**src/rtl/uart_rx_pkg.sv**
```systemverilog
// uart_rx_pkg: shared receiver FSM state encoding and timing helper
package uart_rx_pkg;

    typedef enum logic [2:0] {
        s_IDLE,
        s_RX_START_BIT,
        s_RX_DATA_BITS,
        s_RX_STOP_BIT,
        s_CLEANUP
    } state_t;

    function automatic int half_bit(input int clks);
        return (clks - 1) / 2;
    endfunction

endpackage

```
**src/rtl/uart_rx_sync.sv**
```systemverilog
// uart_rx_sync: two-flop synchronizer for the asynchronous serial line, idles high
module uart_rx_sync (
    input  logic clk,
    input  logic rst,
    input  logic d,
    output logic q
);

    logic m;

    // shift the line through two flops; reset to the idle level so no false start
    always_ff @(posedge clk)
        if (rst) {m, q} <= 2'b11;
        else     {m, q} <= {d, m};

endmodule

```
**src/rtl/uart_rx.sv**
```systemverilog
// uart_rx: 8N1 serial receiver with mid-bit sampling and stop-bit framing check
module uart_rx
    import uart_rx_pkg::*;
#(
    parameter int CLKS_PER_BIT = 87
) (
    input  logic       i_Clk,
    input  logic       i_Rst,
    input  logic       i_Rx_Serial,
    output logic       o_Rx_DV,
    output logic [7:0] o_Rx_Byte,
    output logic       o_Rx_Frame_Err
);

    localparam int CW = $clog2(CLKS_PER_BIT);
    localparam logic [CW-1:0] H    = CW'(half_bit(CLKS_PER_BIT));
    localparam logic [CW-1:0] LAST = CW'(CLKS_PER_BIT - 1);

    state_t        state, state_n;
    logic [CW-1:0] cnt, cnt_n;
    logic [2:0]    idx, idx_n;
    logic [7:0]    shift;
    logic          rx_s, tick, sample, stop_ok, stop_bad;

    uart_rx_sync u_sync (
        .clk (i_Clk),
        .rst (i_Rst),
        .d   (i_Rx_Serial),
        .q   (rx_s)
    );

    // state, counters, shift register and registered output pulses
    always_ff @(posedge i_Clk)
        if (i_Rst) begin
            state          <= s_IDLE;
            cnt            <= '0;
            idx            <= '0;
            shift          <= 8'h00;
            o_Rx_DV        <= 1'b0;
            o_Rx_Byte      <= 8'h00;
            o_Rx_Frame_Err <= 1'b0;
        end else begin
            state          <= state_n;
            cnt            <= cnt_n;
            idx            <= idx_n;
            if (sample) shift[idx] <= rx_s;
            if (stop_ok) o_Rx_Byte <= shift;
            o_Rx_DV        <= stop_ok;
            o_Rx_Frame_Err <= stop_bad;
        end

    // next state; a start bit that is high at its midpoint is a glitch
    always_comb begin
        state_n = s_IDLE;
        case (state)
            s_IDLE:         state_n = rx_s ? s_IDLE : s_RX_START_BIT;
            s_RX_START_BIT: state_n = (cnt != H) ? s_RX_START_BIT : (rx_s ? s_IDLE : s_RX_DATA_BITS);
            s_RX_DATA_BITS: state_n = (tick && idx == 3'd7) ? s_RX_STOP_BIT : s_RX_DATA_BITS;
            s_RX_STOP_BIT:  state_n = tick ? s_CLEANUP : s_RX_STOP_BIT;
            s_CLEANUP:      state_n = rx_s ? s_IDLE : s_CLEANUP;
            default:        state_n = s_IDLE;
        endcase
    end

    // counter, bit index and sample strobes derived from the current state
    always_comb begin
        tick     = cnt == LAST;
        sample   = state == s_RX_DATA_BITS && tick;
        stop_ok  = state == s_RX_STOP_BIT && tick && rx_s;
        stop_bad = state == s_RX_STOP_BIT && tick && !rx_s;
        cnt_n    = ((state == s_RX_START_BIT && cnt != H) ||
                    ((state == s_RX_DATA_BITS || state == s_RX_STOP_BIT) && !tick)) ? cnt + 1'b1 : '0;
        idx_n    = sample ? idx + 3'd1 : (state == s_RX_DATA_BITS ? idx : 3'd0);
    end

endmodule

```
**config.mk**
```make
export PLATFORM = asap7
export DESIGN_NAME = uart_rx
export DESIGN_NICKNAME = d
export VERILOG_FILES = /design/src/rtl/uart_rx_pkg.sv /design/src/rtl/uart_rx_sync.sv /design/src/rtl/uart_rx.sv
export SDC_FILE = /design/constraint.sdc
export NUM_CORES = 1
export LEC_CHECK = 0
export ABC_AREA = 1
export BUFFER_PORTS_ARGS = -buffer_cell BUFx4_ASAP7_75t_R
export CORE_MARGIN = 2
export CORE_UTILIZATION = 37
export CORNER = BC
export CTS_BUF_LIST = BUFx16f_ASAP7_75t_R
export DETAILED_ROUTE_END_ITERATION = 7
export PLACE_DENSITY_LB_ADDON = 0.25
export SYNTH_ARGS = -nofsm -noshare
export SYNTH_HDL_FRONTEND = slang
export SYNTH_SLANG_ARGS = --single-unit
```
**constraint.sdc**
```tcl
# times in ps, capacitances in fF
create_clock -name i_Clk -period 310 [get_ports i_Clk]
set_input_delay 31 -clock i_Clk [delete_from_list [all_inputs] [get_ports i_Clk]]
set_output_delay 31 -clock i_Clk [all_outputs]
set_load 2 [all_outputs]
```
# == Word level (Yosys, flattened, before mapping) ==
# Index checks and enable logic that the tools add are counted.
# totals
register_bits,33
input_bits,3
out_inout_bits,10
# op_classes
addsub,2
magnitude_cmp,2
eq_ne,8
n_mux,12
bitwise,1
reduce_logical,14
# op_table
op,count
$pmux W3 S5,1
$mux W3,4
$bwmux W8,1
$logic_and A1 B1 Y1,8
$add A7 B1 Y7 const B,1
$eq A7 B7 Y1 const B,1
$ne A7 B6 Y1 const B,1
$eq A3 B2 Y1 const B,2
$eq A3 B3 Y1 const B,2
$lt A3 B4 Y1 const B,1
$mux W2,2
$add A3 B1 Y3 const B,1
$demux W1 S3,1
$eq A3 B1 Y1 const B,1
$ge A3 B1 Y1 const B,1
$logic_not A3 Y1,1
$mux W1,3
$logic_not A1 Y1,2
$logic_or A1 B1 Y1,2
$ne A2 B2 Y1 const B,1
$reduce_or A2 Y1,1
$not A1 Y1,1

# == Logic depth before layout (Yosys ltp) ==
# Gate-level depths: netlist of the first run.
# depth
word_depth,6
ltp_mapped,9
depth_no_buf,8

# == Cells and area by module ==
# From an unflattened synthesis of the first run, not the netlist that was laid out.
# unflattened
cells_unflattened,202
hier_area_um2,25.850
# by_module_without_submodules
module,n_inst,cells_per_inst,area_each_um2
uart_rx,1,195,24.830
uart_rx_sync,1,7,1.021

# == Worst setup path before layout of the first run ==
# OpenSTA, ideal clock, no wires.
# synth_path
path_kind,reg-to-reg
from,register cnt[2]
to,register o_Rx_Byte[1]
setup_time_ps,15.4
arrival_ps,167.8
slack_ps,126.8
path_stages_with_launch,9
cell_sequence,DFFHQNx1 NOR2x1 NAND2x2 NOR2x2 NAND2x2 NOR2x2 BUFx6f AND2x4 NOR2x2
# synth_between
elab_chain_len,3
# synth_rtl
item,line,source
"start, declared",uart_rx.sv:20,"logic [CW-1:0] cnt, cnt_n;"
"start signal, assigned",uart_rx.sv:44,cnt <= cnt_n;
$eq A7 B7 Y1,uart_rx.sv:67,tick = cnt == LAST;
$logic_and A1 B1 Y1 (2 in series),uart_rx.sv:69,stop_ok = state == s_RX_STOP_BIT && tick && rx_s;
"end signal, assigned",uart_rx.sv:47,if (stop_ok) o_Rx_Byte <= shift;
"end, declared",uart_rx.sv:11,"output logic [7:0] o_Rx_Byte,"
# Every way passes these cells.
# A chain may end at the register's enable or synchronous reset.

# == Worst setup path after layout of the first run ==
# layout_path
from,register cnt[2]
to,register o_Rx_Byte[4]
# Same word-level chain as after synthesis.

==> results of run 1 <==
## layer usage
layer / track usage, % / vias to the layer above
M5: 1.234 / 0
M4: 1.570 / 11
M3: 5.568 / 39
M2: 6.884 / 726
M1: - / 657
M7: 0 / -
M6: 0 / 0
## Yosys cell counts (all sizes together)
master   n
AND2    15
AND3     2
AND4     2
AO21     3
AOI21   18
BUF      6
DFFHQN  33
INV     38
NAND2   17
NAND3   11
NOR2    26
NOR3     5
OA21     1
OAI21   17
OR2      1
OR3      2
OR4      2
OR5      1
XOR2     2
## placed cells by master (no fill, tap or decap)
cell | synthesis | layout
NAND2x1 | 14 | 14
NAND2x2 | 3 | 3
AOI21x1 | 18 | 18
INVx3 | 1 | 1
NAND3x1 | 11 | 11
NOR3x1 | 5 | 5
DFFHQNx1 | 33 | 33
BUFx4 | 0 | 12
NOR2x2 | 11 | 11
OAI21x1 | 17 | 17
AND3x1 | 2 | 2
NOR2x1 | 15 | 15
AND4x1 | 2 | 2
OR4x1 | 2 | 2
AND2x2 | 14 | 14
AO21x1 | 3 | 3
AND2x4 | 1 | 1
OR3x1 | 2 | 2
INVx1 | 35 | 36
BUFx16f | 0 | 5
OA21x2 | 1 | 1
INVx2 | 2 | 4
XOR2x2 | 2 | 2
OR2x2 | 1 | 1
OR5x1 | 1 | 1
## cell type report
class                           count  area share [%]
Multi-Input combinational cell    125           46.97
Sequential cell                    33           31.73
Tap cell                           60           5.769
Inverter                           38           5.673
Clock buffer                        5           5.288
Timing Repair Buffer               12           4.038
Clock inverter                      3          0.5288
## worst reg2reg max path: stages (launching register included)
cell and delay [ps]:
DFFHQNx1 51, NOR2x1 20, NAND2x2 14, NOR2x2 17, NAND2x2 18, NOR2x2 25, AND2x2 34, NOR2x2 7
## logic make-up (layout without fill, tap and decap cells)
| family | count (synthesis) | in the layout | synth area share [%] |
|---|---|---|---|
| buffers and inverters | 44 | 58 | 8.802 |
| AO/OA/AOI/OAI | 39 | 39 | 16.99 |
| AND/OR/NAND/NOR | 84 | 84 | 36.21 |
| XOR/XNOR | 2 | 2 | 1.226 |
| flip-flops | 33 | 33 | 36.77 |
## report_power, final
part | switching [mW] | internal [mW] | leakage [nW] | total [mW]
sequential | 0.00103 | 0.163 | 5.38 | 0.164
combinational | 0.00715 | 0.00277 | 11.6 | 0.00994
clock | 0.0718 | 0.149 | 1.71 | 0.221
## state kept, by name, summed over array words and instances, names as in the netlist
register,count
o_Rx_Byte,8
o_Rx_Frame_Err,1
o_Rx_DV,1
state,3
shift,8
u_sync.m,1
cnt,7
u_sync.q,1
idx,3
## worst paths after layout
kind | start | end | cells after the start
max reg2reg | cnt[2] | o_Rx_Byte[4] | 7
min reg2reg | u_sync.m | u_sync.q | 1
max | cnt[2] | o_Rx_Byte[4] | 7
min | i_Rx_Serial | u_sync.m | 2
==> flow_metrics.py, run 1 <==
metrics = {
    "status": {
        "status": "complete, no violations",
    },
    "clock_network": {
        "clk_latency_ps": 31,
        "cts_max_level": 2,
        "ctsResizeCount": 0,
        "cts_hold_buf": 0,
        "postCtsSetupRepairBufs": 0,
        "cts.path.max_buffers": 2,
        "cts.sinks": 33,
        "clk_pin_slew_ps": 8,
        "cts_tree": "built",
        "cts-root-buf": "BUFx16f",
        "cts_made_buffers": 5,
    },
    "synth": {
        "synthesis.nets": 205,
        "yosysWarnings": 1,
        "synth_top_area_share_pct": 36.77,
        "synth_area_leaders": "DFFHQNx1, AOI21x1, OAI21x1",
        "synth_cell_types": 25,
        "synth_seq_area_share_pct": 36.77,
        "synth-seq-cells": 33,
        "synth_area_sq_um": 26.17,
        "synth_area_leader_cell": "DFFHQNx1",
        "synth_cells": 202,
        "syn-mean-instance-area_sq_um": 0.1296,
    },
    "setup_path": {
        "worstPathBufferInverterCount": 0,
        "crit_chain": "NOR2x1 -> NAND2x2 -> NOR2x2 -> NAND2x2 -> NOR2x2 -> AND2x2 -> NOR2x2",
        "rrSetupSlack_ps": 113,
        "cp_top_family": "simple AND/OR/NAND/NOR gates",
        "slowest_delay_ps": 51,
        "criticalPathCategory": "flip-flop to flip-flop",
        "crit_path_top_delay_cell": "DFFHQNx1",
        "cp.required_ps": 330,
        "cp.arrival_ps": 217,
        "critPathCaptureType": "flip-flop",
        "cp_common_cell": "NOR2x2",
        "cp_max_fo": 17,
        "start_kind": "flip-flop",
    },
    "routing": {
        "finalWirelength_um": 345,
        "wl_per_cell_um": 1.250,
        "via_count": 1433,
        "top_layer_used": "M5",
        "drtAntennaViolNets": 0,
        "wl_m2_um": 159,
        "routed-wl-m4_um": 24,
        "drt_first_pass_iters": 2,
        "avgViaCountPerCell": 5.192,
        "drcViolationCount": 0,
        "drt_iter0_markers": 34,
        "wl_m3_um": 153,
    },
    "die": {
        "die_x_um": 12.41,
        "io_pins": 13,
        "die-area_sq_um": 154.0,
        "die_h_um": 12.41,
        "fp.coreArea_sq_um": 67.36,
        "rows": 30,
        "start_util_pct": 38.85,
    },
    "sta": {
        "hold_ws_ps": 19.51,
        "timing.final.crit_period_ps": 196.6,
        "min_period_over_period_pct": 63.42,
        "relSlewSlack_pct": 65.59,
        "rsz0062_at_grt": "false",
        "final_hold_viol_count": 0,
        "max_slew.worst_pin.slew_ps": 110.1,
        "drv_slew": 0,
        "max_freq_mhz": 5086,
        "fin_setup_tns_ps": 0,
        "clock_skew_ps": 1.817,
        "finalSetupViolCount": 0,
        "layout_setup_ws_ps": 113.4,
    },
    "grt": {
        "grt_pass1_wl_um": 617,
        "grt_pass1_vias": 1414,
        "track_usage_pct": 3.106,
        "gr-total-overflow": 0,
        "grt_max_degree": 18,
    },
    "place": {
        "dpl.hpwl_um": 273.5,
        "post_dp_cell_area_sq_um": 28.56,
        "io_buffers": 12,
        "dp_slack_ps": 113.1,
        "dp_cells": 268,
        "gp_congestion": 0.5265,
    },
    "layout": {
        "drive_above_1_share_pct": 25.46,
        "fin_nets": 218,
        "fin_area_sq_um": 30.33,
        "fillers": 349,
        "final_util_pct": 45.02,
        "diodes": 0,
        "register_area_sq_um": 9.623,
        "area_growth_pct": 15.88,
        "multiInputGateArea_sq_um": 14.24,
        "final_cells": 276,
    },
    "pwr": {
        "peakVddDrop_mv": 3.873,
        "power_leakage_nw": 18.70,
        "p_total_mw": 0.3951,
        "p_per_area_nw_per_um2": 13030,
    },
    "job": {
        "maxCapViolCount": 0,
    },
    "worst_hold_path": {
        "min_path_type": "input port to flip-flop",
    },
}
(Power assumes the default switching activity.)
==> run 2: changes to the inputs <==
--- a/config.mk
+++ b/config.mk
@@ -5,7 +5,7 @@
 export SDC_FILE = /design/constraint.sdc
 export NUM_CORES = 1
 export LEC_CHECK = 0
-export ABC_AREA = 1
+export ABC_AREA = 0
 export BUFFER_PORTS_ARGS = -buffer_cell BUFx4_ASAP7_75t_R
 export CORE_MARGIN = 2
 export CORE_UTILIZATION = 37
==> constraint.sdc (replaced) <==
# times in ps, capacitances in fF
create_clock -name i_Clk -period 200 [get_ports i_Clk]
set_input_delay 20 -clock i_Clk [delete_from_list [all_inputs] [get_ports i_Clk]]
set_output_delay 20 -clock i_Clk [all_outputs]
set_load 2 [all_outputs]
==> flow_metrics.py, run 2 <==
metrics = {
    "clock_network": {
        "postCtsSetupRepairBufs": 0,
        "cts.sinks": 33,
        "cts_made_buffers": 5,
        "cts_tree": "built",
        "cts.path.max_buffers": 2,
        "cts_hold_buf": 0,
        "clk_pin_slew_ps": 8,
        "ctsResizeCount": 0,
        "clk_latency_ps": 32,
        "cts-root-buf": "BUFx16f",
        "cts_max_level": 2,
    },
    "layout": {
        "final_cell_mix": "DFFHQNx1, INVx1, AND3x1",
        "final_cells": 256,
        "fin_nets": 202,
        "fillers": 299,
        "diodes": 0,
        "top_regs": "o_Rx_Byte (8), shift (8), cnt (7)",
        "area_growth_pct": 21.34,
        "drive_above_1_share_pct": 29.00,
        "final_common_cell": "DFFHQNx1",
    },
    "setup_path": {
        "crit_chain": "INVx1 -> OR3x1 -> OR4x1 -> BUFx6f -> OR3x1 -> AND3x1",
        "rrSetupSlack_ps": 23,
        "critPathCaptureType": "flip-flop",
        "crit_cells": 6,
        "crit_path_top_delay_cell": "DFFHQNx1",
        "worstPathBufferInverterCount": 2,
        "slowest_delay_ps": 44,
        "cp.arrival_ps": 203,
        "cp_top_family": "simple AND/OR/NAND/NOR gates",
        "cp.required_ps": 225,
        "cp_max_fo": 5,
        "start_kind": "flip-flop",
        "cp_common_cell": "OR3x1",
        "reg2reg_depth": 6,
        "criticalPathCategory": "flip-flop to flip-flop",
    },
    "routing": {
        "via_count": 1486,
        "drtAntennaViolNets": 0,
        "routed-wl-m4_um": 23,
        "wl_m3_um": 175,
        "wl_m2_um": 149,
        "finalWirelength_um": 356,
        "drcViolationCount": 0,
        "drt_first_pass_iters": 2,
        "drt_iter0_markers": 63,
        "wl_per_cell_um": 1.391,
        "avgViaCountPerCell": 5.805,
    },
    "synth": {
        "synth_cell_types": 26,
        "synth_seq_area_share_pct": 43.19,
        "synth_area_leaders": "DFFHQNx1, AND3x1, NAND2x1",
        "synth-seq-cells": 33,
        "yosys-top-cells-count": "DFFHQNx1, INVx1, AND3x1",
        "yosysWarnings": 1,
        "synth_cells": 177,
        "synth_area_sq_um": 22.28,
        "yosysMostFrequentCell": "DFFHQNx1",
        "synthesis.nets": 180,
        "synth_top_area_share_pct": 43.19,
        "synth_top_flop_cell": "DFFHQNx1",
        "synth_area_leader_cell": "DFFHQNx1",
        "async_flop_share_pct": 0,
        "syn-mean-instance-area_sq_um": 0.1259,
    },
    "place": {
        "dpl.hpwl_um": 270.4,
        "gp_congestion": 0.4999,
        "dp_cells": 248,
        "io_buffers": 12,
    },
    "sta": {
        "max_slew.worst_pin.slew_ps": 105.0,
        "min_period_over_period_pct": 88.73,
        "timing.final.crit_period_ps": 177.5,
        "relSlewSlack_pct": 67.19,
        "final_hold_viol_count": 0,
        "hold_ws_ps": 4.548,
        "finalSetupViolCount": 0,
        "fin_setup_tns_ps": 0,
        "max_freq_mhz": 5635,
        "drv_slew": 0,
        "rsz0062_at_grt": "false",
        "clock_skew_ps": 2.393,
    },
    "pwr": {
        "p_per_area_nw_per_um2": 22290,
        "power_leakage_nw": 18.40,
        "p_total_mw": 0.6024,
        "peakVddDrop_mv": 5.780,
    },
    "grt": {
        "grt_pass1_vias": 1376,
        "track_usage_pct": 3.350,
        "grt_pass1_wl_um": 597,
        "gr-total-overflow": 0,
        "grt_max_degree": 23,
    },
    "die": {
        "io_pins": 13,
        "die_h_um": 11.76,
        "die-area_sq_um": 138.3,
        "start_util_pct": 38.43,
        "fp.coreArea_sq_um": 57.97,
        "die_x_um": 11.76,
        "rows": 28,
    },
    "worst_hold_path": {
        "min_path_cells": 2,
        "min_path_type": "input port to flip-flop",
    },
    "job": {
        "maxCapViolCount": 0,
    },
    "status": {
        "status": "complete, no violations",
    },
}
## run 2: stage by stage
step	utilization (%)	setup slack (ps)	cell area, sq um
3_3_place_gp	43.64	22.36	25.30
3_5_place_dp	43.64	21.62	25.30
5_1_grt	46.63	16.93	27.03
4_1_cts	46.63	23.00	27.03
2_1_floorplan	-	7.748	22.28
6_report	46.63	22.54	27.03
## run 2: cell families (layout without fill, tap and decap cells)
family,count (synthesis),after routing,synth area share [%]
AOI/OAI and AO/OA,28,28,13.87
buffers and inverters,38,61,9.882
xor gates and xnor gates,4,4,2.880
DFF,33,33,43.19
and+or+nand+nor,74,74,30.17
## run 2: routing by layer
metal	global-route usage [%]	part of all wire, %	vias to the layer above
M3	6.542	49	66
M2	6.886	42	778
M7	0	0	-
M1	-	-	628
M6	0	0	0
M4	1.626	6.5	14
M5	1.313	2.2	0
## run 2: final timing paths
path	startpoint	endpoint
max	state[0]	shift[3]
max reg2reg	state[0]	shift[3]
min	i_Rst	o_Rx_DV
min reg2reg	u_sync.m	u_sync.q
## run 2: final cells by class
cell class,instances,area [sq um],area share (%)
well taps,56,1.633,6.041
clock buffers,5,1.604,5.933
repair buffers,23,2.245,8.306
inverters,30,1.341,4.962
clock inverters,3,0.1312,0.4854
flip-flops and latches,33,9.623,35.60
multi-input cells,106,10.45,38.67
## run 2: report_power, final
part / switching [mW] / total, mW / leakage (nW) / internal [mW]
clock: 0.105 / 0.335 / 1.68 / 0.230
sequential: 0.00138 / 0.254 / 5.38 / 0.253
combinational: 0.00752 / 0.0128 / 11.3 / 0.00529
==> run 3: changes to the inputs <==
--- a/config.mk
+++ b/config.mk
@@ -13,6 +13,7 @@
 export CTS_BUF_LIST = BUFx16f_ASAP7_75t_R
 export DETAILED_ROUTE_END_ITERATION = 7
 export PLACE_DENSITY_LB_ADDON = 0.25
+export RECOVER_POWER = 25
 export SYNTH_ARGS = -nofsm -noshare
 export SYNTH_HDL_FRONTEND = slang
 export SYNTH_SLANG_ARGS = --single-unit
==> constraint.sdc (replaced) <==
# times in ps, capacitances in fF
create_clock -name i_Clk -period 170 [get_ports i_Clk]
set_input_delay 17 -clock i_Clk [delete_from_list [all_inputs] [get_ports i_Clk]]
set_output_delay 17 -clock i_Clk [all_outputs]
set_load 2 [all_outputs]
==> flow_metrics.py, run 3 (synthesized netlist as in run 2, its figures left out) <==
metrics = {
    "setup_path": {
        "crit_chain": "OR3x1 -> OR4x1 -> BUFx6f -> OAI21x1 -> AND3x1",
        "start_kind": "flip-flop",
        "critPathCaptureType": "flip-flop",
        "criticalPathCategory": "flip-flop to flip-flop",
        "rrSetupSlack_ps": -2,
        "crit_path_top_delay_cell": "DFFHQNx2",
        "reg2reg_depth": 5,
        "cp_max_fo": 6,
        "worstReg2RegStart": "state[1]",
        "r2r_end": "shift[4]",
        "cp.required_ps": 190,
        "slowest_delay_ps": 48,
        "cp.arrival_ps": 192,
    },
    "grt": {
        "grt_pass1_wl_um": 625,
        "track_usage_pct": 3.457,
        "gr-total-overflow": 0,
        "grt_pass1_vias": 1486,
        "grt_max_degree": 23,
    },
    "routing": {
        "drcViolationCount": 0,
        "wl_m3_um": 197,
        "routed-wl-m4_um": 24,
        "via_count": 1564,
        "wl_per_cell_um": 1.396,
        "drt_first_pass_iters": 3,
        "drt_iter0_markers": 62,
        "drtAntennaViolNets": 0,
        "finalWirelength_um": 377,
        "avgViaCountPerCell": 5.793,
        "wl_m2_um": 145,
    },
    "layout": {
        "drive_above_1_share_pct": 35.98,
        "final_util_pct": 49.27,
        "final_cell_mix": "DFFHQNx1, INVx1, BUFx3",
        "diodes": 0,
        "fin_nets": 216,
        "final_common_cell": "DFFHQNx1",
        "top_regs": "o_Rx_Byte (8), shift (8), cnt (7)",
        "area_growth_pct": 28.21,
    },
    "sta": {
        "rsz0062_at_grt": "true",
        "min_period_over_period_pct": 101.3,
        "timing.final.crit_period_ps": 172.2,
        "layout_setup_ws_ps": -2.230,
        "drv_slew": 0,
        "finalSetupViolCount": 4,
        "relSlewSlack_pct": 69.10,
        "max_freq_mhz": 5806,
        "clock_skew_ps": 2.066,
        "max_slew.worst_pin.slew_ps": 98.87,
        "final_hold_viol_count": 0,
        "hold_ws_ps": 1.006,
        "fin_setup_tns_ps": -3.713,
    },
    "pwr": {
        "combPwrFrac_pct": 2.5,
        "clockPowerShare_pct": 55.8,
        "sw_frac_of_total_pct": 19.28,
        "p_seq_share_pct": 41.7,
        "peakVddDrop_mv": 7.429,
        "switchingPower_mw": 0.1380,
        "p_per_area_nw_per_um2": 25060,
        "power_leakage_nw": 21.07,
        "intPower_mw": 0.5778,
    },
    "status": {
        "status": "complete, but fails checks",
        "violations": "setup timing",
    },
    "place": {
        "io_buffers": 12,
        "gp_congestion": 0.5314,
        "dpl.hpwl_um": 282.7,
    },
    "worst_hold_path": {
        "min_path_cells": 2,
        "worstHoldStart": "i_Rst",
        "whs_endpoint": "o_Rx_DV",
        "min_path_type": "input port to flip-flop",
    },
    "clock_network": {
        "clk_pin_slew_ps": 8,
        "cts_hold_buf": 0,
        "cts_max_level": 2,
        "cts.path.max_buffers": 2,
        "cts_tree": "built",
        "cts_made_buffers": 5,
        "clk_latency_ps": 31,
        "cts.sinks": 33,
        "cts-root-buf": "BUFx16f",
    },
    "die": {
        "fp.coreArea_sq_um": 57.97,
        "die-area_sq_um": 138.3,
        "io_pins": 13,
        "die_h_um": 11.76,
        "start_util_pct": 38.43,
        "die_x_um": 11.76,
        "rows": 28,
    },
    "job": {
        "maxCapViolCount": 0,
    },
}
## run 3: cell types whose count changed in the layout (fill, tap and decap cells not counted), sizes merged
| cell | before | now |
|---|---|---|
| BUF | 28 | 42 |
## run 3: layout make-up
| cell class | count | area, sq um |
|---|---|---|
| fillers | 302 | 29.41 |
| inverters | 30 | 1.356 |
| well taps | 56 | 1.633 |
| repair buffers | 37 | 3.703 |
| clock buffers | 5 | 1.604 |
| clock inverters | 3 | 0.1604 |
| multi-input cells | 106 | 10.45 |
| flip-flops and latches | 33 | 9.652 |
## run 3: power by group through the flow
| stage | Combinational, mW | Sequential, mW | Clock (mW) |
|---|---|---|---|
| floorplan | 0.0117 | 0.306 | 0 |
| global placement | 0.0175 | 0.305 | 0 |
| detailed placement | 0.0176 | 0.305 | 0 |
| CTS | 0.0177 | 0.299 | 0.403 |
| global route | 0.0192 | 0.298 | 0.413 |
| finish | 0.0182 | 0.298 | 0.399 |
## run 3: worst max-delay path by stage
stage                     endpoint     start  depth (start not counted)  slack (ps)
after floorplan           shift[7]    cnt[0]                          7         -14
after global routing      shift[5]  state[1]                          5          -4
after global placement    shift[6]    cnt[0]                          6          -2
final                     shift[4]  state[1]                          5          -2
after detailed placement  shift[4]    cnt[0]                          6          -6
after CTS                 shift[4]    cnt[0]                          6          -4
## run 3: stage by stage
stage	total power [mW]	area, sq um	worst slack [ps]	instances
3_3_place_gp	0.3224	26.38	-1.621	258
4_1_cts	0.7191	28.23	-3.702	267
2_1_floorplan	0.3172	22.39	-13.73	177
3_5_place_dp	0.3225	26.38	-5.725	258
6_report	0.7158	28.56	-2.230	270
5_1_grt	0.7306	28.56	-3.911	270
## run 3: repair_timing
action | CTS | global route
pin swaps | 4 | 12
resized for setup | 0 | 2
setup buffers | 1 | 2
setup endpoints to repair | 4 | 15
cloned | 0 | 1
## run 3: routing by layer
metal  GRT usage (%)  part of all wire, %
M6                 0                    0
M5             1.015                  2.9
M3             7.452                   52
M7                 0                    0
M2             6.710                   38
M4             1.539                  6.4
## run 3: worst max-delay path, delay by kind of cell (launching register included)
| family | cells | cell delay [ps] |
|---|---|---|
| flip-flops | 1 | 48 |
| buffers and inverters | 1 | 20 |
| AO/OA/AOI/OAI | 1 | 9 |
| AND/OR/NAND/NOR | 3 | 83 |
